--- src/rtl/rr_arbiter_pkg.sv ---
// Shared definitions for the 4-way round-robin arbiter.
// Holds the FSM state type, the requester count and the grant index width,
// plus a helper that turns an owner index into a one-hot vector.
package rr_arbiter_pkg;

    localparam int NUM_REQ = 4;
    localparam int ID_W    = 2;

    typedef enum logic [0:0] {
        IDLE = 1'b0,
        BUSY = 1'b1
    } state_t;

    // One-hot vector with only bit 'id' set.
    function automatic logic [NUM_REQ-1:0] id_to_onehot(input logic [ID_W-1:0] id);
        logic [NUM_REQ-1:0] vec;
        vec = {NUM_REQ{1'b0}};
        vec[id] = 1'b1;
        return vec;
    endfunction

endpackage

--- src/rtl/rr_arbiter_pick.sv ---
// Rotating-priority search (module rr_pick).
// Ports:
//   req     - request vector, bit i = requester i
//   ptr     - index that has highest priority; priority falls ptr, ptr+1, ... mod 4
//   exclude - requesters that must not be chosen (the current owner on a hand-over)
//   id      - chosen requester index (0 when found=0)
//   found   - at least one eligible requester exists
module rr_pick
    import rr_arbiter_pkg::*;
(
    input  logic [NUM_REQ-1:0] req,
    input  logic [ID_W-1:0]    ptr,
    input  logic [NUM_REQ-1:0] exclude,
    output logic [ID_W-1:0]    id,
    output logic               found
);

    logic [NUM_REQ-1:0] cand_s;
    logic [ID_W-1:0]    idx_s;

    // Walk from the lowest priority offset up to offset 0 so that the
    // candidate closest to ptr is the last one written and therefore wins.
    always_comb begin
        cand_s = req & ~exclude;
        id     = {ID_W{1'b0}};
        found  = 1'b0;
        idx_s  = {ID_W{1'b0}};
        for (int k = NUM_REQ - 1; k >= 0; k--) begin
            idx_s = ptr + ID_W'(k);
            if (cand_s[idx_s]) begin
                id    = idx_s;
                found = 1'b1;
            end else begin
                found = found;
            end
        end
    end

endmodule

--- src/rtl/rr_arbiter.sv ---
// Four-requester round-robin arbiter with a bounded hold time.
// A grant is issued one cycle after the request is sampled; the owner keeps
// the grant while it requests, but after MAX_HOLD consecutive cycles it is
// preempted if another requester is waiting. Dropping 'en' releases the grant.
// Ports:
//   clk     - rising-edge clock
//   rst_n   - asynchronous active-low reset
//   req     - request vector, bit i = requester i
//   en      - arbitration enable, 0 releases any grant
//   gnt     - registered one-hot grant
//   gnt_id  - encoded owner index, valid when gnt_vld=1
//   gnt_vld - a grant is active
module rr_arbiter
    import rr_arbiter_pkg::*;
#(
    parameter int MAX_HOLD = 4
) (
    input  logic               clk,
    input  logic               rst_n,
    input  logic [NUM_REQ-1:0] req,
    input  logic               en,
    output logic [NUM_REQ-1:0] gnt,
    output logic [ID_W-1:0]    gnt_id,
    output logic               gnt_vld
);

    localparam logic [3:0] MAX_HOLD_C = 4'(MAX_HOLD);

    state_t             state_r, state_n;
    logic [ID_W-1:0]    owner_r, owner_n;
    logic [ID_W-1:0]    ptr_r,   ptr_n;
    logic [3:0]         cnt_r,   cnt_n;
    logic [NUM_REQ-1:0] gnt_r,   gnt_n;
    logic               vld_r,   vld_n;

    logic [NUM_REQ-1:0] owner_oh_s;
    logic [NUM_REQ-1:0] excl_s;
    logic               others_s;
    logic               keep_s;
    logic [ID_W-1:0]    pick_id_s;
    logic               pick_found_s;

    assign owner_oh_s = id_to_onehot(owner_r);
    // While busy, ptr already equals owner+1, so searching from ptr with the
    // owner masked out yields "next requester after owner".
    assign excl_s     = (state_r == BUSY) ? owner_oh_s : {NUM_REQ{1'b0}};
    assign others_s   = |(req & ~owner_oh_s);
    assign keep_s     = req[owner_r] && ((cnt_r < MAX_HOLD_C) || !others_s);

    rr_pick u_pick (
        .req     (req),
        .ptr     (ptr_r),
        .exclude (excl_s),
        .id      (pick_id_s),
        .found   (pick_found_s)
    );

    // Next-state, owner, pointer, hold counter and output computation.
    always_comb begin
        state_n = state_r;
        owner_n = owner_r;
        ptr_n   = ptr_r;
        cnt_n   = cnt_r;
        case (state_r)
            IDLE: begin
                if (en && pick_found_s) begin
                    state_n = BUSY;
                    owner_n = pick_id_s;
                    ptr_n   = pick_id_s + 2'd1;
                    cnt_n   = 4'd1;
                end else begin
                    state_n = IDLE;
                end
            end
            BUSY: begin
                if (!en) begin
                    state_n = IDLE;
                end else if (keep_s) begin
                    cnt_n = (cnt_r < MAX_HOLD_C) ? (cnt_r + 4'd1) : cnt_r;
                end else if (pick_found_s) begin
                    owner_n = pick_id_s;
                    ptr_n   = pick_id_s + 2'd1;
                    cnt_n   = 4'd1;
                end else begin
                    state_n = IDLE;
                end
            end
            default: begin
                state_n = IDLE;
            end
        endcase
        vld_n = (state_n == BUSY);
        gnt_n = vld_n ? id_to_onehot(owner_n) : {NUM_REQ{1'b0}};
    end

    // State and output registers.
    always_ff @(posedge clk or negedge rst_n) begin
        if (!rst_n) begin
            state_r <= IDLE;
            owner_r <= {ID_W{1'b0}};
            ptr_r   <= {ID_W{1'b0}};
            cnt_r   <= 4'd0;
            gnt_r   <= {NUM_REQ{1'b0}};
            vld_r   <= 1'b0;
        end else begin
            state_r <= state_n;
            owner_r <= owner_n;
            ptr_r   <= ptr_n;
            cnt_r   <= cnt_n;
            gnt_r   <= gnt_n;
            vld_r   <= vld_n;
        end
    end

    assign gnt     = gnt_r;
    assign gnt_id  = owner_r;
    assign gnt_vld = vld_r;

endmodule
--- config.mk ---
export PLATFORM = asap7
export DESIGN_NAME = rr_arbiter
export DESIGN_NICKNAME = d
export VERILOG_FILES = /design/src/rtl/rr_arbiter_pkg.sv /design/src/rtl/rr_arbiter_pick.sv /design/src/rtl/rr_arbiter.sv
export SDC_FILE = /design/constraint.sdc
export NUM_CORES = 1
export LEC_CHECK = 0
export BUFFER_PORTS_ARGS = -buffer_cell BUFx4_ASAP7_75t_R
export CORE_ASPECT_RATIO = 0.5
export CORE_MARGIN = 3
export CORE_UTILIZATION = 34
export CORNER = TC
export CTS_BUF_LIST = BUFx8_ASAP7_75t_R
export DETAILED_ROUTE_END_ITERATION = 10
export PLACE_DENSITY = 0.64
export SYNTH_ARGS = -nofsm -noshare
export SYNTH_HDL_FRONTEND = slang
export SYNTH_HIERARCHICAL = 1
export SYNTH_MINIMUM_KEEP_SIZE = 0
export SYNTH_SLANG_ARGS = --single-unit
--- constraint.sdc ---
# times in ps, capacitances in fF
create_clock -name clk -period 410 [get_ports clk]
set_input_delay 0 -clock clk [delete_from_list [all_inputs] [get_ports clk]]
set_output_delay 0 -clock clk [all_outputs]
set_load 2 [all_outputs]
--- asap7_excerpts/config.mk ---
# From asap7/config.mk (excerpt)
# A value set with ?= is a default, which the design's own settings replace.
export DONT_USE_CELLS          = *x1p*_ASAP7* *xp*_ASAP7*
export DONT_USE_CELLS          += SDF* ICG*
export IO_PLACER_H             ?= M4
export IO_PLACER_V             ?= M5
export PLACE_DENSITY ?= 0.60
export MIN_ROUTING_LAYER       ?= M2
export MIN_CLK_ROUTING_LAYER   ?= M4
export MAX_ROUTING_LAYER       ?= M7
--- asap7_excerpts/tech.lef ---
# From asap7/lef/asap7_tech_1x_201209.lef (excerpt)
LAYER M1
  TYPE ROUTING ;
  DIRECTION VERTICAL ;
  PITCH 0.036 ;
  WIDTH 0.018 ;
END M1
LAYER M2
  TYPE ROUTING ;
  DIRECTION HORIZONTAL ;
  WIDTH 0.018 ;
  PITCH 0.045 0.036 ;
END M2
LAYER M3
  TYPE ROUTING ;
  DIRECTION VERTICAL ;
  PITCH 0.036 ;
  WIDTH 0.018 ;
END M3
LAYER M4
  TYPE ROUTING ;
  DIRECTION HORIZONTAL ;
  PITCH 0.048 ;
  WIDTH 0.024 ;
END M4
LAYER M5
  TYPE ROUTING ;
  DIRECTION VERTICAL ;
  PITCH 0.048 ;
  WIDTH 0.024 ;
END M5
LAYER M6
  TYPE ROUTING ;
  DIRECTION HORIZONTAL ;
  PITCH 0.064 ;
  WIDTH 0.032 ;
END M6
LAYER M7
  TYPE ROUTING ;
  DIRECTION VERTICAL ;
  PITCH 0.064 ;
  WIDTH 0.032 ;
  TYPE ROUTING ;
  DIRECTION VERTICAL ;
END M7
# From asap7/lef/asap7sc7p5t_28_R_1x_220121a.lef (excerpt)
SITE asap7sc7p5t
  CLASS CORE ;
  SIZE 0.054 BY 0.270 ;
END asap7sc7p5t
--- asap7_excerpts/setRC.tcl ---
# From asap7/setRC.tcl (excerpt)
# kohm/um and fF/um, for estimates until the routed wires are extracted.
set_layer_rc -layer M2 -resistance 4.62311E-02 -capacitance 1.84542E-01
set_layer_rc -layer M3 -resistance 3.63251E-02 -capacitance 1.53955E-01
set_layer_rc -layer M4 -resistance 2.03083E-02 -capacitance 1.89434E-01
set_layer_rc -layer M5 -resistance 1.93005E-02 -capacitance 1.71593E-01
set_layer_rc -layer M6 -resistance 1.18619E-02 -capacitance 1.76146E-01
set_layer_rc -layer M7 -resistance 1.25311E-02 -capacitance 1.47030E-01
set_wire_rc -signal -resistance 3.23151E-02 -capacitance 1.73323E-01
set_wire_rc -clock -resistance 5.13971E-02 -capacitance 1.44549E-01
--- asap7_excerpts/cells.lib ---
/* Excerpt of the cell library that the flow read, with its values unchanged. It holds, for a
   selection of cell families, the type with the most total area after synthesis (run 1). Some cells
   of the worst setup path after layout (run 1) are included. Some of that path's arcs have their
   delay table, in full. Where several tables fit an arc's edges, the slowest sets its delay; tables
   that set no delay on this path are left out. All files have the units and conditions of the
   first. Everything else is left out. */
/* asap7/lib/NLDM/asap7sc7p5t_AO_RVT_TT_nldm_211120.lib.gz */
library (asap7sc7p5t_AO_RVT_TT_nldm_211120) {
  delay_model : table_lookup;
  capacitive_load_unit (1,ff);
  leakage_power_unit : "1pW";
  time_unit : "1ps";
  voltage_unit : "1V";
  input_threshold_pct_fall : 50;
  input_threshold_pct_rise : 50;
  nom_temperature : 25;
  nom_voltage : 0.7;
  output_threshold_pct_fall : 50;
  output_threshold_pct_rise : 50;
  slew_lower_threshold_pct_fall : 10;
  slew_lower_threshold_pct_rise : 10;
  slew_upper_threshold_pct_fall : 90;
  slew_upper_threshold_pct_rise : 90;
  operating_conditions (PVT_0P7V_25C) {
    process : 1;
    temperature : 25;
    voltage : 0.7;
  }
  lu_table_template (delay_template_7x7_x1) {
    variable_1 : input_net_transition;
    variable_2 : total_output_net_capacitance;
  }
  cell (AO221x2_ASAP7_75t_R) {
    area : 0.16038;
    pin (Y) {
      direction : output;
      function : "(A1 * A2) + (B1 * B2) + (C)";
      timing () {
        related_pin : "C";
        timing_sense : positive_unate;
        timing_type : combinational;
        when : "(A1 * !A2 * B1 * !B2)";
        cell_fall (delay_template_7x7_x1) {
          index_1 ("5, 10, 20, 40, 80, 160, 320");
          index_2 ("1.44, 2.88, 5.76, 11.52, 23.04, 46.08, 92.16");
          values ( \
            "35.9169, 40.0922, 46.7276, 57.7817, 77.5435, 115.364, 190.348", \
            "37.1842, 41.3602, 47.9695, 59.029, 78.79, 116.643, 191.596", \
            "39.6526, 43.8206, 50.47, 61.5362, 81.2976, 119.134, 194.113", \
            "44.5759, 48.7228, 55.3513, 66.3547, 86.1175, 123.959, 198.919", \
            "53.119, 57.4415, 64.2103, 75.4269, 95.2374, 133.112, 208.085", \
            "65.5423, 70.1064, 77.1802, 88.6279, 108.667, 146.837, 221.76", \
            "82.8297, 87.8469, 95.4042, 107.206, 127.672, 165.797, 240.987" \
          );
        }
      }
    }
    pin (A1) {
      direction : input;
      capacitance : 0.47135;
    }
    pin (A2) {
      direction : input;
      capacitance : 0.437134;
    }
    pin (B1) {
      direction : input;
      capacitance : 0.517559;
    }
    pin (B2) {
      direction : input;
      capacitance : 0.484716;
    }
    pin (C) {
      direction : input;
      capacitance : 0.481283;
    }
  }
  cell (AO32x1_ASAP7_75t_R) {
    area : 0.11664;
    leakage_power () {
      value : 118.948;
    }
    pin (Y) {
      direction : output;
      function : "(A1 * A2 * A3) + (B1 * B2)";
    }
    pin (A1) {
      direction : input;
      capacitance : 0.502399;
    }
    pin (A2) {
      direction : input;
      capacitance : 0.416872;
    }
    pin (A3) {
      direction : input;
      capacitance : 0.465327;
    }
    pin (B1) {
      direction : input;
      capacitance : 0.443051;
    }
    pin (B2) {
      direction : input;
      capacitance : 0.401133;
    }
  }
}
/* asap7/lib/NLDM/asap7sc7p5t_INVBUF_RVT_TT_nldm_220122.lib.gz */
library (asap7sc7p5t_INVBUF_RVT_TT_nldm_211120) {
  lu_table_template (delay_template_7x7_x1) {
    variable_1 : input_net_transition;
    variable_2 : total_output_net_capacitance;
  }
  cell (INVx1_ASAP7_75t_R) {
    area : 0.04374;
    leakage_power () {
      value : 51.1588;
    }
    pin (Y) {
      direction : output;
      function : "!A";
      timing () {
        related_pin : "A";
        timing_sense : negative_unate;
        timing_type : combinational;
        cell_rise (delay_template_7x7_x1) {
          index_1 ("5, 10, 20, 40, 80, 160, 320");
          index_2 ("0.72, 1.44, 2.88, 5.76, 11.52, 23.04, 46.08");
          values ( \
            "6.90715, 9.84125, 15.5755, 26.9756, 49.6911, 95.0852, 185.841", \
            "8.69936, 11.6159, 17.3129, 28.738, 51.4415, 96.774, 187.526", \
            "11.5932, 15.2686, 21.1646, 32.4575, 55.0418, 100.506, 191.151", \
            "15.6899, 20.6986, 28.2361, 39.9619, 62.513, 107.798, 198.791", \
            "21.0838, 28.1233, 38.7407, 54.3196, 77.9532, 123.03, 213.516", \
            "28.5652, 38.3047, 53.061, 74.7708, 106.1, 154.007, 243.749", \
            "38.8422, 52.0426, 72.259, 102.852, 146.785, 210.057, 305.864" \
          );
        }
      }
    }
    pin (A) {
      direction : input;
      capacitance : 0.619928;
    }
  }
}
/* asap7/lib/NLDM/asap7sc7p5t_OA_RVT_TT_nldm_211120.lib.gz */
library (asap7sc7p5t_OA_RVT_TT_nldm_211120) {
  cell (OA21x2_ASAP7_75t_R) {
    area : 0.10206;
    leakage_power () {
      value : 177.822;
    }
    pin (Y) {
      direction : output;
      function : "(A1 * B) + (A2 * B)";
    }
    pin (A1) {
      direction : input;
      capacitance : 0.554684;
    }
    pin (A2) {
      direction : input;
      capacitance : 0.584891;
    }
    pin (B) {
      direction : input;
      capacitance : 0.572654;
    }
  }
}
/* asap7/lib/NLDM/asap7sc7p5t_SEQ_RVT_TT_nldm_220123.lib */
library (asap7sc7p5t_SEQ_RVT_TT_nldm_220123) {
  lu_table_template (delay_template_7x7) {
    variable_1 : input_net_transition;
    variable_2 : total_output_net_capacitance;
  }
  cell (DFFASRHQNx1_ASAP7_75t_R) {
    area : 0.37908;
    leakage_power () {
      value : 288.555;
    }
    pin (QN) {
      direction : output;
      function : "IQN";
      timing () {
        related_pin : "CLK";
        timing_sense : non_unate;
        timing_type : rising_edge;
        cell_fall (delay_template_7x7) {
          index_1 ("5, 10, 20, 40, 80, 160, 320");
          index_2 ("0.72, 1.44, 2.88, 5.76, 11.52, 23.04, 46.08");
          values ( \
            "52.3163, 58.133, 67.2161, 80.6453, 102.26, 141.037, 216.121", \
            "54.0278, 59.8579, 68.9454, 82.3745, 103.994, 142.767, 217.848", \
            "57.3852, 63.2169, 72.3062, 85.7377, 107.359, 146.133, 221.215", \
            "63.0432, 68.8819, 77.9739, 91.4094, 113.046, 151.79, 226.828", \
            "71.2421, 77.1001, 86.1947, 99.6339, 121.274, 160.028, 235.072", \
            "82.509, 88.3227, 97.4044, 110.844, 132.466, 171.227, 246.26", \
            "97.6352, 103.419, 112.47, 125.896, 147.549, 186.348, 261.403" \
          );
        }
      }
    }
    pin (CLK) {
      direction : input;
      capacitance : 0.462899;
    }
    pin (D) {
      direction : input;
      capacitance : 0.561679;
    }
    pin (RESETN) {
      direction : input;
      capacitance : 0.73979;
    }
    pin (SETN) {
      direction : input;
      capacitance : 1.07945;
    }
    ff (IQN,IQNN) {
      clear : "!SETN";
      clocked_on : "CLK";
      next_state : "!D";
      preset : "!RESETN";
    }
  }
}
/* asap7/lib/NLDM/asap7sc7p5t_SIMPLE_RVT_TT_nldm_211120.lib.gz */
library (asap7sc7p5t_SIMPLE_RVT_TT_nldm_211120) {
  cell (AND3x1_ASAP7_75t_R) {
    area : 0.08748;
    leakage_power () {
      value : 100.76;
    }
    pin (Y) {
      direction : output;
      function : "(A * B * C)";
    }
    pin (A) {
      direction : input;
      capacitance : 0.589755;
    }
    pin (B) {
      direction : input;
      capacitance : 0.553015;
    }
    pin (C) {
      direction : input;
      capacitance : 0.55229;
    }
  }
}
**The excerpt's cells in the synthesized netlist (run 1)**

Instances and area:

| cell | number | area of all instances (sq um) |
|---|---|---|
| DFFASRHQNx1 | 13 | 4.928 |
| AND3x1 | 12 | 1.050 |
| OA21x2 | 10 | 1.021 |
| INVx1 | 22 | 0.962 |
| AO32x1 | 5 | 0.583 |
| AO221x2 | 1 | 0.160 |
| other types (25) | 58 | 5.890 |
| total | 121 | 14.595 |

**Slew, load and delay along the final worst setup path (run 1)**

With extracted wires. A load is pins plus wire; the timer also models wire resistance, so a delay can differ from the table's value at that load.

- Kind: register to register
- Launch clock arrival: 42.7 ps

Arc by arc:

| cell | pins | edge in and out | wire delay to the input (ps) | slew at the input (ps) | load capacitance (fF) | cell delay (ps) |
|---|---|---|---|---|---|---|
| DFFASRHQNx1 | CLK to QN | rise to fall | 0.0 | 12.0 | 2.33 | 66.1 |
| OR3x1 | B to Y | fall to fall | 0.1 | 34.7 | 0.68 | 34.1 |
| INVx1 | A to Y | fall to rise | 0.1 | 11.9 | 0.64 | 8.9 |
| INVx1 | A to Y | rise to fall | 0.0 | 9.5 | 1.49 | 10.1 |
| NAND2x1 | A to Y | fall to rise | 0.1 | 12.7 | 3.30 | 23.5 |
| OAI21x1 | B to Y | rise to fall | 0.1 | 36.2 | 1.02 | 16.7 |
| AO221x2 | C to Y | fall to fall | 0.1 | 17.8 | 4.47 | 46.4 |
| AND2x2 | A to Y | fall to fall | 1.0 | 26.9 | 2.87 | 30.7 |
| OA211x2 | C to Y | fall to fall | 0.1 | 15.0 | 1.46 | 40.4 |
| AO32x1 | B2 to Y | fall to fall | 0.1 | 15.4 | 6.34 | 52.4 |
| NAND2x1 | A to Y | fall to rise | 1.2 | 51.0 | 0.64 | 23.0 |
| OA21x2 | B to Y | rise to rise | 0.0 | 22.3 | 0.93 | 24.4 |

- Arrival: 422.7 ps
- Required time: 436.4 ps
- Path slack: 13.8 ps

==> results_tabular.tex, run 1 <==
\begin{tabular}{lr}
\hline
Metric & Value \\
\hline
\multicolumn{2}{l}{\textbf{Timing}} \\
\quad Smallest setup slack after layout & 13.8 ps \\
\quad Fin. Hold Viols & 0 \\
\quad Final Cycle Share & 96.6\% \\
\quad F\_max & 2.52 GHz \\
\quad Actual slew at the worst max-slew pin & 75.0 ps \\
\quad Setup TNS & 0 ps \\
\quad Unrepaired setup endpoints after global routing & false \\
\quad Clock tree skew after final layout & 0.996 ps \\
\quad Min Tclk post-route & 396 ps \\
\quad Slew Limit Headroom & 76.6\% \\
\quad Slew Limit Fails & 0 \\
\quad Final Setup Violations & 0 \\
\multicolumn{2}{l}{\textbf{Finish}} \\
\quad Most used cells in the layout excluding fill and tap cells & 23 x INVx1\_ASAP7\_75t\_R, 13 x DFFASRHQNx1\_ASAP7\_75t\_R, 13 x TIEHIx1\_ASAP7\_75t\_R, 13 x BUFx4\_ASAP7\_75t\_R, 12 x AND3x1\_ASAP7\_75t\_R \\
\quad Net count, final & 159 \\
\quad Leading cell type in the layout, fill and taps excluded & INVx1\_ASAP7\_75t\_R \\
\quad Multi-input gate area in the final layout & 8.00 sq um \\
\quad Share of the core filled with cells & 44.8\% \\
\quad Share of layout cells above drive strength 1 & 37.1\% \\
\quad Fill count & 217 \\
\quad Antenna Diode Count & 0 \\
\quad Syn-to-layout area delta & 22.6\% \\
\quad Sequential cell area & 4.93 sq um \\
\multicolumn{2}{l}{\textbf{Drt}} \\
\quad Routed M4 length & 15 um \\
\quad Total detailed-routing wirelength & 308 um \\
\quad Drt wl/cell & 1.68 um \\
\quad Pre-antenna DRT Iters & 2 \\
\quad Top sig layer & M5 \\
\quad DR vias/cell & 6.50 \\
\quad M2 layer wirelength in the final routing & 120 um \\
\quad Wire length on M3 & 146 um \\
\quad First DRT Iteration DRCs & 23 \\
\quad Detail Route Antenna Nets & 0 \\
\quad Residual DRC & 0 \\
\quad DR vias & 1189 \\
\multicolumn{2}{l}{\textbf{Power and ir drop}} \\
\quad Power density of the placed cells & 14300 nW/um\^{}2 \\
\quad Relative contribution of combinational cells to total power & 61.5\% \\
\quad Relative contribution of sequential cells to total power & 23.6\% \\
\quad Switching fraction of total power & 39.0\% \\
\quad Clk pwr share & 14.9\% \\
\quad Static leakage & 0.0129 uW \\
\quad Largest vdd supply drop & 2.74 mV \\
\quad Sum of internal, switching and leakage power & 255 uW \\
\quad Internal power consumption & 156 uW \\
\quad Switching pwr & 99.3 uW \\
\multicolumn{2}{l}{\textbf{Yosys}} \\
\quad Netlist cell types & 31 \\
\quad Mapped Area & 14.6 sq um \\
\quad Synthesized area divided by synthesized cell count & 0.121 sq um \\
\quad Simple-Gate Fraction of Synth Area & 26.9\% \\
\quad Warnings, synthesis & 33 \\
\quad Leading cell types by total area after synthesis & DFFASRHQNx1\_ASAP7\_75t\_R 34\%, AND3x1\_ASAP7\_75t\_R 7.2\%, OA21x2\_ASAP7\_75t\_R 7.0\%, AND2x2\_ASAP7\_75t\_R 6.6\%, INVx1\_ASAP7\_75t\_R 6.6\% \\
\quad Portion of the post-synthesis area used by sequential elements & 33.8\% \\
\quad Compound-gate portion of the synthesized area & 26.9\% \\
\quad Main combinational cell family by area after synthesis & simple AND/OR/NAND/NOR gates \\
\quad Xor and xnor area share after synthesis & 1.10\% \\
\quad Adder and majority cell fraction of the synthesized area & 0\% \\
\quad Share of the synthesized area in the top cell type & 33.8\% \\
\quad Ys async rst share & 100\% \\
\quad Synth Flop Type & DFFASRHQNx1\_ASAP7\_75t\_R \\
\quad Post-Syn Instances & 121 \\
\quad Top cell type by total area after synthesis & DFFASRHQNx1\_ASAP7\_75t\_R \\
\quad Number of storage elements in the synthesis netlist & 13 \\
\multicolumn{2}{l}{\textbf{Setup path}} \\
\quad Cell family with most CP delay & compound AO/OA/AOI/OAI gates \\
\quad Crit-path max FO & 8 \\
\quad Slowest Stage Delay on Critical Path & 66 ps \\
\quad Capturing element type of the critical path & flip-flop \\
\quad Cell-by-cell trace of the critical path & OR3x1 > INVx1 > INVx1 > NAND2x1 > OAI21x1 > AO221x2 > AND2x2 > OA211x2 > AO32x1 > NAND2x1 > OA21x2 \\
\quad Critical path required time & 436 ps \\
\quad Crit path DAT & 423 ps \\
\quad Critical path start-end classification & flip-flop to flip-flop \\
\quad CP max stage cell & DFFASRHQNx1\_ASAP7\_75t\_R \\
\quad Buffer and inverter count on the worst path & 2 \\
\quad Kind of start point of the critical path & flip-flop \\
\multicolumn{2}{l}{\textbf{Global route}} \\
\quad First-pass GRT wire length & 510 um \\
\quad GRT Total Usage & 2.40\% \\
\quad Number of global-route vias before repair & 1102 \\
\quad Pin count of the biggest net entering global routing & 14 \\
\quad GRT Residual Overflow & 0 \\
\multicolumn{2}{l}{\textbf{Floorplan}} \\
\quad Total core area & 39.9 sq um \\
\quad Die height & 10.6 um \\
\quad I/O pin cnt & 14 \\
\quad Initial standard-cell utilization of the core & 36.6\% \\
\quad Width of the die & 15.3 um \\
\quad Full die area & 162 sq um \\
\quad Total number of placement rows & 16 \\
\multicolumn{2}{l}{\textbf{Placement}} \\
\quad HPWL Detailed & 250 um \\
\quad Count of input and output buffers & 13 \\
\quad Global placement routability congestion & 0.521 \\
\quad Post-placement setup slack & 11.7 ps \\
\multicolumn{2}{l}{\textbf{Clock network}} \\
\quad Clock tree from TritonCTS & done \\
\quad Clock tree root driver cell & BUFx8\_ASAP7\_75t\_R \\
\quad Number of buffers added by the clock tree synthesis step & 3 \\
\quad Sinks on Clock Net & 13 \\
\quad PostCTS Resize Cnt & 0 \\
\quad Number of buffers on the longest clock path & 2 \\
\quad Clock latency at the later pin of the worst-skew pair & 43 ps \\
\quad Post-CTS Repair Setup Buffers & 0 \\
\quad Clock-pin slew of the registers on the worst-case setup and hold paths & 12 ps \\
\quad CTS HTree Levels & 1 \\
\multicolumn{2}{l}{\textbf{Status}} \\
\quad Outcome & finished clean \\
\multicolumn{2}{l}{\textbf{Min path}} \\
\quad Class of the most critical hold timing path & input pin to flip-flop \\
\multicolumn{2}{l}{\textbf{Flow run}} \\
\quad Max-capacitance violation count & 0 \\
\hline
\end{tabular}
per-layer routing:
metal | global-route usage, % | vias up
M1 | - | 468
M2 | 5.24 | 637
M3 | 4.37 | 65
M4 | 0.631 | 19
M5 | 1.49 | 0
M6 | 0 | 0
M7 | 0 | -
flip-flops by register name, indices dropped and copies added, names as in the netlist:
signal,count
gnt_vld,1
gnt_id,2
gnt,4
ptr_r,2
cnt_r,4
cell type report:
class | count | area share [%]
clock buffer | 3 | 2.93
clock inverter | 1 | 0.244
inverter | 24 | 6.03
multi-input combinational | 78 | 44.7
sequential | 13 | 27.5
tap | 32 | 5.22
tie | 13 | 3.18
timing repair buffer | 19 | 10.1
cell usage after synthesis (2+ instances only):
library cell	instances
OA211x2_ASAP7_75t_R	3
AO21x2_ASAP7_75t_R	3
BUFx3_ASAP7_75t_R	2
DFFASRHQNx1_ASAP7_75t_R	13
INVx1_ASAP7_75t_R	22
OR3x1_ASAP7_75t_R	6
NAND2x1_ASAP7_75t_R	4
OA21x2_ASAP7_75t_R	10
AOI21x1_ASAP7_75t_R	2
AOI22x1_ASAP7_75t_R	3
BUFx6f_ASAP7_75t_R	2
OR5x1_ASAP7_75t_R	2
AO21x1_ASAP7_75t_R	5
INVx2_ASAP7_75t_R	2
AO32x1_ASAP7_75t_R	5
AND3x1_ASAP7_75t_R	12
AND2x2_ASAP7_75t_R	11
worst reg2reg max path, delay by kind of cell (launching register included):
kind | cells | stage delay, ps
compound gates | 5 | 181
simple gates | 4 | 114
flops | 1 | 66
buf+inv | 2 | 19
kinds of logic after synthesis:
family,after synthesis
and+or+nand+nor,42
AOI/OAI and AO/OA,35
buffers and inverters,29
DFF,13
xor gates and xnor gates,1
other,1
through the flow:
stage / cells / area, sq um / hold WS (ps)
floorplan: 133 / 15.1 / -21.2
global placement: 176 / 17.1 / 5.39
detailed placement: 176 / 17.1 / 5.71
CTS: 183 / 17.9 / 8.75
global route: 183 / 17.9 / 9.61
finish: 183 / 17.9 / 8.95
power by group through the flow:
stage	Sequential, uW	Clock (uW)	Combinational, uW
after global placement	60.9	0	156
after CTS	60.4	38.3	157
after detailed placement	61.1	0	156
final	60.3	37.9	157
after floorplan	59.8	0	132
after global routing	61.4	39.6	164
path summary, 6_finish.rpt:
path / start / to / cells past startpoint / slack, ps
max: gnt_vld$_DFF_PN0_ / ptr_r[1]$_DFFE_PN0P_ / 11 / 14
max reg2reg: gnt_vld$_DFF_PN0_ / ptr_r[1]$_DFFE_PN0P_ / 11 / 14
min reg2reg: ptr_r[0]$_DFFE_PN0P_ / ptr_r[0]$_DFFE_PN0P_ / 1 / 60
min in group asynchronous: rst_n / ptr_r[1]$_DFFE_PN0P_ / 4 / 13
max in group asynchronous: rst_n / cnt_r[1]$_DFFE_PN0P_ / 4 / 381
min: en / gnt_vld$_DFF_PN0_ / 3 / 9
timing repair:
item                                    4_1_cts  5_1_grt
hold buffers                                  3        0
endpoints found under the setup margin        0        0
endpoints found under the hold margin        13        0
(Power assumes the default switching activity.)
==> run 2: changes to the inputs <==
CORE_ASPECT_RATIO = unset   (was 0.5)
CORE_UTILIZATION = 59   (was 34)
PLACE_DENSITY = 0.93   (was 0.64)
==> run 2 against run 1 <==
Against the previous run: global-route usage increased by 0.56 points; clock skew rose by 0.34 ps; design area increased by 0.81%; critical path type unchanged; largest power group unchanged; highest routed layer unchanged.
==> results_tabular.tex, run 2 (synthesis results as in run 1) <==
\begin{tabular}{lr}
\hline
Metric & Value \\
\hline
\multicolumn{2}{l}{\textbf{Timing}} \\
\quad Actual slew at the worst max-slew pin & 73.9 ps (-1.07 ps) \\
\quad Clock tree skew after final layout & 1.34 ps (+0.342 ps) \\
\quad Min Tclk post-route & 404 ps (+7.62 ps) \\
\quad F\_max & 2.48 GHz (-1.9\%) \\
\quad Smallest setup slack after layout & 6.14 ps (-7.62 ps) \\
\quad Slew Limit Fails & 0 (unchanged) \\
\quad Final Setup Violations & 0 (unchanged) \\
\quad Fin. Hold Viols & 0 (unchanged) \\
\quad Slew Limit Headroom & 76.9\% (+0.34 points) \\
\quad Final Cycle Share & 98.5\% (+1.9 points) \\
\multicolumn{2}{l}{\textbf{Setup path}} \\
\quad Crit-path max FO & 8 (unchanged) \\
\quad Kind of start point of the critical path & flip-flop \\
\quad CP max stage cell & DFFASRHQNx1\_ASAP7\_75t\_R \\
\quad Buffer and inverter count on the worst path & 2 (unchanged) \\
\quad Critical path required time & 437 ps (about the same) \\
\quad Origin of the critical flop-to-flop path & gnt\_vld\$\_DFF\_PN0\_ \\
\quad Cell family with most CP delay & compound AO/OA/AOI/OAI gates \\
\quad Critical path start-end classification & flip-flop to flip-flop \\
\quad Critical path startpoint & gnt\_vld\$\_DFF\_PN0\_ \\
\quad Cell-by-cell trace of the critical path & OR3x1 > INVx1 > INVx1 > NAND2x1 > OAI21x1 > AO221x2 > AND2x2 > OA211x2 > AO32x1 > NAND2x1 > OA21x2 \\
\quad Capturing element type of the critical path & flip-flop \\
\quad Internal reg-to-reg setup slack & 6 ps (-8 ps) \\
\quad Slowest Stage Delay on Critical Path & 69 ps (+3 ps) \\
\quad Crit path DAT & 431 ps (+8 ps) \\
\multicolumn{2}{l}{\textbf{Finish}} \\
\quad Cell area after layout & 18.0 sq um (+0.81\%) \\
\quad Leading cell type in the layout, fill and taps excluded & INVx1\_ASAP7\_75t\_R \\
\quad Syn-to-layout area delta & 23.6\% \\
\quad Antenna Diode Count & 0 (unchanged) \\
\quad Number of standard cells in the final layout excluding fillers & 186 (+1.6\%) \\
\quad Share of layout cells above drive strength 1 & 37.5\% (+0.41 points) \\
\quad Most used cells in the layout excluding fill and tap cells & 23 x INVx1\_ASAP7\_75t\_R, 13 x DFFASRHQNx1\_ASAP7\_75t\_R, 13 x TIEHIx1\_ASAP7\_75t\_R, 13 x BUFx4\_ASAP7\_75t\_R, 12 x AND3x1\_ASAP7\_75t\_R \\
\quad Net count, final & 160 (+0.63\%) \\
\multicolumn{2}{l}{\textbf{Drt}} \\
\quad DR vias/cell & 6.60 (+1.5\%) \\
\quad Pre-antenna DRT Iters & 2 (unchanged) \\
\quad Detail Route Antenna Nets & 0 (unchanged) \\
\quad DR vias & 1227 (+3.2\%) \\
\quad Residual DRC & 0 (unchanged) \\
\quad Drt wl/cell & 1.65 um (-1.9\%) \\
\quad First DRT Iteration DRCs & 38 (+65\%) \\
\quad Total detailed-routing wirelength & 307 um (-0.32\%) \\
\multicolumn{2}{l}{\textbf{Floorplan}} \\
\quad Initial standard-cell utilization of the core & 64.7\% (+28 points) \\
\quad Total core area & 22.6 sq um (-43\%) \\
\quad Width of the die & 11.0 um (-28\%) \\
\quad I/O pin cnt & 14 (unchanged) \\
\quad Die height & 11.0 um (+3.2\%) \\
\quad Full die area & 120 sq um (-26\%) \\
\quad Total number of placement rows & 17 (+1) \\
\multicolumn{2}{l}{\textbf{Global route}} \\
\quad GRT Residual Overflow & 0 (unchanged) \\
\quad Number of global-route vias before repair & 1059 (-3.9\%) \\
\quad Pin count of the biggest net entering global routing & 14 (unchanged) \\
\quad First-pass GRT wire length & 486 um (-4.7\%) \\
\quad GRT Total Usage & 2.96\% (+0.56 points) \\
\multicolumn{2}{l}{\textbf{Placement}} \\
\quad Post-placement setup slack & 7.77 ps (-3.94 ps) \\
\quad Placed Instance Area & 17.2 sq um (+0.34\%) \\
\quad Count of input and output buffers & 13 (unchanged) \\
\quad Number of placed instances, taps included & 178 (+1.1\%) \\
\quad HPWL Detailed & 248 um (-0.72\%) \\
\quad Global placement routability congestion & 0.554 (+6.4\%) \\
\multicolumn{2}{l}{\textbf{Power and ir drop}} \\
\quad Static leakage & 0.0130 uW (+0.84\%) \\
\quad Power density of the placed cells & 14200 nW/um\^{}2 (-0.39\%) \\
\quad Largest vdd supply drop & 7.08 mV (+160\%) \\
\multicolumn{2}{l}{\textbf{Flow run}} \\
\quad Max-capacitance violation count & 0 (unchanged) \\
\multicolumn{2}{l}{\textbf{Status}} \\
\quad Outcome & finished clean \\
\multicolumn{2}{l}{\textbf{Clock network}} \\
\quad PostCTS Resize Cnt & 0 (unchanged) \\
\quad CTS HTree Levels & 1 (unchanged) \\
\quad Clock latency at the later pin of the worst-skew pair & 43 ps (about the same) \\
\quad Sinks on Clock Net & 13 (unchanged) \\
\quad Number of buffers added by the clock tree synthesis step & 3 (unchanged) \\
\quad Number of buffers on the longest clock path & 2 (unchanged) \\
\quad Clock-pin slew of the registers on the worst-case setup and hold paths & 12 ps (about the same) \\
\quad Clock tree root driver cell & BUFx8\_ASAP7\_75t\_R \\
\quad Clock tree from TritonCTS & done \\
\multicolumn{2}{l}{\textbf{Min path}} \\
\quad Class of the most critical hold timing path & input pin to flip-flop \\
\quad Hold wc startpoint & en \\
\hline
\end{tabular}
-- run 2: final cells by class --
class	instances	area, sq um
Clock buffer	3	0.525
Clock inverter	1	0.0437
Tap cell	34	0.991
Tie cell	13	0.569
Sequential cell	13	4.93
Timing Repair Buffer	20	1.90
Inverter	24	1.08
Multi-Input combinational cell	78	8.00
Fill cell	114	4.52
-- run 2: worst paths after layout --
path,cells past startpoint,end
setup / recovery,11,ptr_r[1]$_DFFE_PN0P_
hold / removal,3,gnt_vld$_DFF_PN0_
setup reg to reg,11,ptr_r[1]$_DFFE_PN0P_
hold reg to reg,1,ptr_r[0]$_DFFE_PN0P_
max in group asynchronous,4,cnt_r[3]$_DFFE_PN0P_
min in group asynchronous,4,ptr_r[1]$_DFFE_PN0P_
-- run 2: metal layers --
metal  GRT usage (%)  wire length, um  up-vias
M3              5.55              144       91
M7                 0                0        -
M5              1.09                6        0
M4              1.50               40        6
M6                 0                0        0
M2              6.27              115      660
M1                 -                -      470
-- run 2: worst min-delay path: cells and delay by family --
family	cells	cell delay [ps]
buffers and inverters	1	25
AOI/OAI and AO/OA	2	38
-- run 2: power breakdown --
part	switching [uW]	internal (uW)
sequential	8.67	53.0
combinational	77.7	78.6
clock	12.9	25.2
total	99.3	157
-- run 2: timing repair --
item / 4_1_cts / 5_1_grt
setup buffers: 0 / 1
endpoints found under the hold margin: 13 / 0
setup endpoints to repair: 0 / 1
hold buffers: 3 / 0
-- run 2: stage by stage --
step | setup TNS (ps) | hold slack (ps) | power [uW] | utilization (%)
final | 0 | 8.29 | 256 | 80.0
after detailed placement | 0 | 5.78 | 216 | 76.1
after floorplan | 0 | -21.2 | 192 | -
after CTS | 0 | 7.39 | 254 | 79.6
after global routing | -0.330 | 7.79 | 265 | 80.0
after global placement | 0 | 5.56 | 213 | 76.1
==> run 3: changes to the inputs <==
clock period = 390 ps   (was 410 ps; I/O delays follow)
==> run 3 against run 2 <==
Against the previous run: maximum frequency increased by 6.0%; worst hold slack got worse by 0.25 ps; die area unchanged; combinational power increased by 7%; clock skew decreased by 0.11 ps; largest power group unchanged.
==> results_tabular.tex, run 3 (synthesis results as in run 1) <==
\begin{tabular}{lr}
\hline
Metric & Value \\
\hline
\multicolumn{2}{l}{\textbf{Status}} \\
\quad Outcome & finished clean \\
\multicolumn{2}{l}{\textbf{Setup path}} \\
\quad Critical path required time & 416 ps (-21 ps) \\
\quad Kind of start point of the critical path & flip-flop \\
\quad Depth of the worst register-to-register path & 11 (unchanged) \\
\quad Reg2reg end & cnt\_r[2]\$\_DFFE\_PN0P\_ \\
\quad Capturing element type of the critical path & flip-flop \\
\quad Critical path start-end classification & flip-flop to flip-flop \\
\quad Crit path DAT & 407 ps (-24 ps) \\
\quad Cell-by-cell trace of the critical path & OR3x1 > INVx1 > INVx1 > NAND2x1 > OAI21x1 > AO221x2 > AND2x2 > OA211x2 > AOI22x1 > AND2x2 > AO32x1 \\
\quad Internal reg-to-reg setup slack & 9 ps (+3 ps) \\
\quad Origin of the critical flop-to-flop path & gnt\_vld\$\_DFF\_PN0\_ \\
\quad Critical path startpoint & gnt\_vld\$\_DFF\_PN0\_ \\
\quad Crit-path max FO & 10 (+2) \\
\quad CP max stage cell & DFFASRHQNx1\_ASAP7\_75t\_R \\
\quad Slowest Stage Delay on Critical Path & 70 ps (about the same) \\
\multicolumn{2}{l}{\textbf{Placement}} \\
\quad Number of placed instances, taps included & 180 (+1.1\%) \\
\quad HPWL Detailed & 243 um (-1.9\%) \\
\quad Placed Instance Area & 17.3 sq um (+1.0\%) \\
\quad Global placement routability congestion & 0.541 (-2.4\%) \\
\quad Count of input and output buffers & 13 (unchanged) \\
\multicolumn{2}{l}{\textbf{Clock network}} \\
\quad Clock tree root driver cell & BUFx8\_ASAP7\_75t\_R \\
\quad Clock-pin slew of the registers on the worst-case setup and hold paths & 12 ps (about the same) \\
\quad Sinks on Clock Net & 13 (unchanged) \\
\quad Clock latency at the later pin of the worst-skew pair & 43 ps (about the same) \\
\quad Number of buffers on the longest clock path & 2 (unchanged) \\
\quad Number of buffers added by the clock tree synthesis step & 3 (unchanged) \\
\quad CTS HTree Levels & 1 (unchanged) \\
\quad Clock tree from TritonCTS & done \\
\multicolumn{2}{l}{\textbf{Global route}} \\
\quad GRT Total Usage & 3.08\% (+0.11 points) \\
\quad Number of global-route vias before repair & 1058 (-0.094\%) \\
\quad First-pass GRT wire length & 499 um (+2.7\%) \\
\quad Pin count of the biggest net entering global routing & 14 (unchanged) \\
\quad GRT Residual Overflow & 0 (unchanged) \\
\multicolumn{2}{l}{\textbf{Finish}} \\
\quad Number of standard cells in the final layout excluding fillers & 188 (+1.1\%) \\
\quad Fill count & 108 (-5.3\%) \\
\quad Net count, final & 162 (+1.3\%) \\
\quad Syn-to-layout area delta & 24.9\% \\
\quad Antenna Diode Count & 0 (unchanged) \\
\quad Share of layout cells above drive strength 1 & 39.0\% (+1.5 points) \\
\quad Most used cells in the layout excluding fill and tap cells & 23 x INVx1\_ASAP7\_75t\_R, 13 x DFFASRHQNx1\_ASAP7\_75t\_R, 13 x TIEHIx1\_ASAP7\_75t\_R, 13 x BUFx4\_ASAP7\_75t\_R, 12 x AND3x1\_ASAP7\_75t\_R \\
\quad Cell area after layout & 18.2 sq um (+1.1\%) \\
\quad Sequential cell area & 4.93 sq um (unchanged) \\
\quad Leading cell type in the layout, fill and taps excluded & INVx1\_ASAP7\_75t\_R \\
\quad Multi-input gate area in the final layout & 8.02 sq um (+0.18\%) \\
\multicolumn{2}{l}{\textbf{Timing}} \\
\quad Final Cycle Share & 97.7\% (-0.78 points) \\
\quad Final Setup Violations & 0 (unchanged) \\
\quad Fin. Hold Viols & 0 (unchanged) \\
\quad Slew Limit Headroom & 77.5\% (+0.61 points) \\
\quad F\_max & 2.62 GHz (+6.0\%) \\
\quad Slew Limit Fails & 0 (unchanged) \\
\quad Min Tclk post-route & 381 ps (-22.8 ps) \\
\quad Actual slew at the worst max-slew pin & 72.0 ps (-1.96 ps) \\
\quad Clock tree skew after final layout & 1.23 ps (-0.111 ps) \\
\multicolumn{2}{l}{\textbf{Power and ir drop}} \\
\quad Switching pwr & 104 uW (+5.1\%) \\
\quad Switching fraction of total power & 38.6\% (-0.20 points) \\
\quad Static leakage & 0.0133 uW (+2.3\%) \\
\quad Largest vdd supply drop & 5.73 mV (-19\%) \\
\quad Internal power consumption & 166 uW (+6.0\%) \\
\quad Power density of the placed cells & 14800 nW/um\^{}2 (+4.5\%) \\
\quad Relative contribution of combinational cells to total power & 61.6\% (+0.6 points) \\
\quad Clk pwr share & 14.7\% (-0.2 points) \\
\quad Relative contribution of sequential cells to total power & 23.7\% (-0.4 points) \\
\multicolumn{2}{l}{\textbf{Min path}} \\
\quad Number of cells on the worst hold path & 3 (unchanged) \\
\quad Hold wc startpoint & en \\
\quad Hold endpoint & gnt\_vld\$\_DFF\_PN0\_ \\
\quad Class of the most critical hold timing path & input pin to flip-flop \\
\multicolumn{2}{l}{\textbf{Drt}} \\
\quad Routed M4 length & 39 um (-2.5\%) \\
\quad DR vias/cell & 6.26 (-5.2\%) \\
\quad First DRT Iteration DRCs & 53 (+39\%) \\
\quad Wire length on M3 & 141 um (-2.1\%) \\
\quad Total detailed-routing wirelength & 306 um (-0.33\%) \\
\quad Drt wl/cell & 1.63 um (-1.4\%) \\
\quad DR vias & 1176 (-4.2\%) \\
\quad M2 layer wirelength in the final routing & 117 um (+1.7\%) \\
\quad Pre-antenna DRT Iters & 3 (+1) \\
\quad Residual DRC & 0 (unchanged) \\
\quad Detail Route Antenna Nets & 0 (unchanged) \\
\multicolumn{2}{l}{\textbf{Floorplan}} \\
\quad Total number of placement rows & 17 (unchanged) \\
\quad I/O pin cnt & 14 (unchanged) \\
\quad Full die area & 120 sq um (unchanged) \\
\quad Width of the die & 11.0 um (unchanged) \\
\quad Initial standard-cell utilization of the core & 64.7\% (unchanged) \\
\quad Die height & 11.0 um (unchanged) \\
\quad Total core area & 22.6 sq um (unchanged) \\
\multicolumn{2}{l}{\textbf{Flow run}} \\
\quad Max-capacitance violation count & 0 (unchanged) \\
\hline
\end{tabular}
==> run 3: cell types whose count changed in the layout (fill, tap and decap cells not counted) <==
cell / before / now
AO32x1_ASAP7_75t_R: 5 / 4
AO32x2_ASAP7_75t_R: 0 / 1
BUFx3_ASAP7_75t_R: 4 / 6
==> run 3: final cells by class <==
cell class / instances / area share (%)
multi-input cells: 78 / 44.0
flip-flops and latches: 13 / 27.0
repair buffers: 22 / 11.4
inverters: 24 / 5.92
well taps: 34 / 5.44
tie cells: 13 / 3.12
clock buffers: 3 / 2.88
clock inverters: 1 / 0.240
==> run 3: worst max-delay path by stage <==
| stage | to | cells past startpoint |
|---|---|---|
| after floorplan | gnt[1]$_DFF_PN0_ | 13 |
| after global placement | ptr_r[0]$_DFFE_PN0P_ | 11 |
| after detailed placement | ptr_r[0]$_DFFE_PN0P_ | 11 |
| after CTS | cnt_r[2]$_DFFE_PN0P_ | 11 |
| after global routing | cnt_r[2]$_DFFE_PN0P_ | 11 |
| final | cnt_r[2]$_DFFE_PN0P_ | 11 |
==> run 3: per-layer routing <==
metal  track usage, %  vias to the layer above  share of wire, %
M4               1.31                        3                13
M3               5.60                       70                46
M2               6.82                      629                38
M1                  -                      474                 -
M6                  0                        0                 0
M7                  0                        -                 0
M5               1.25                        0               2.6
==> run 3: critical path: cells and delay by family (launching register included) <==
kind / cells / cell delay, ps
and+or+nand+nor: 4 / 114
AOI/OAI and AO/OA: 5 / 158
DFF: 1 / 70
buffers and inverters: 2 / 20
==> run 3: through the flow <==
step           hold slack [ps]  total power (uW)  TNS, ps  utilization (%)  setup WS (ps)
6_report                  8.04               270        0             80.8           8.90
4_1_cts                   7.31               269        0             80.3           6.21
3_5_place_dp              5.84               228        0             76.9           5.40
2_1_floorplan            -21.2               202        0                -          0.798
3_3_place_gp              5.64               225        0             76.9           6.61
5_1_grt                   8.99               281   -0.297             80.8         -0.297
==> run 3: repair_timing <==
action	in CTS	in global routing
hold endpoints to repair	13	0
setup endpoints to repair	0	6
setup buffers	0	1
hold buffers	3	0
gates resized for setup	0	1
==> run 3: power by group through the flow <==
stage                     Clock [uW]  Combinational (uW)  Sequential, uW
final                           39.8                 167            64.1
after global routing            41.5                 174            64.9
after CTS                       40.0                 164            64.2
after detailed placement           0                 163            64.8
after global placement             0                 161            64.5
after floorplan                    0                 139            62.8
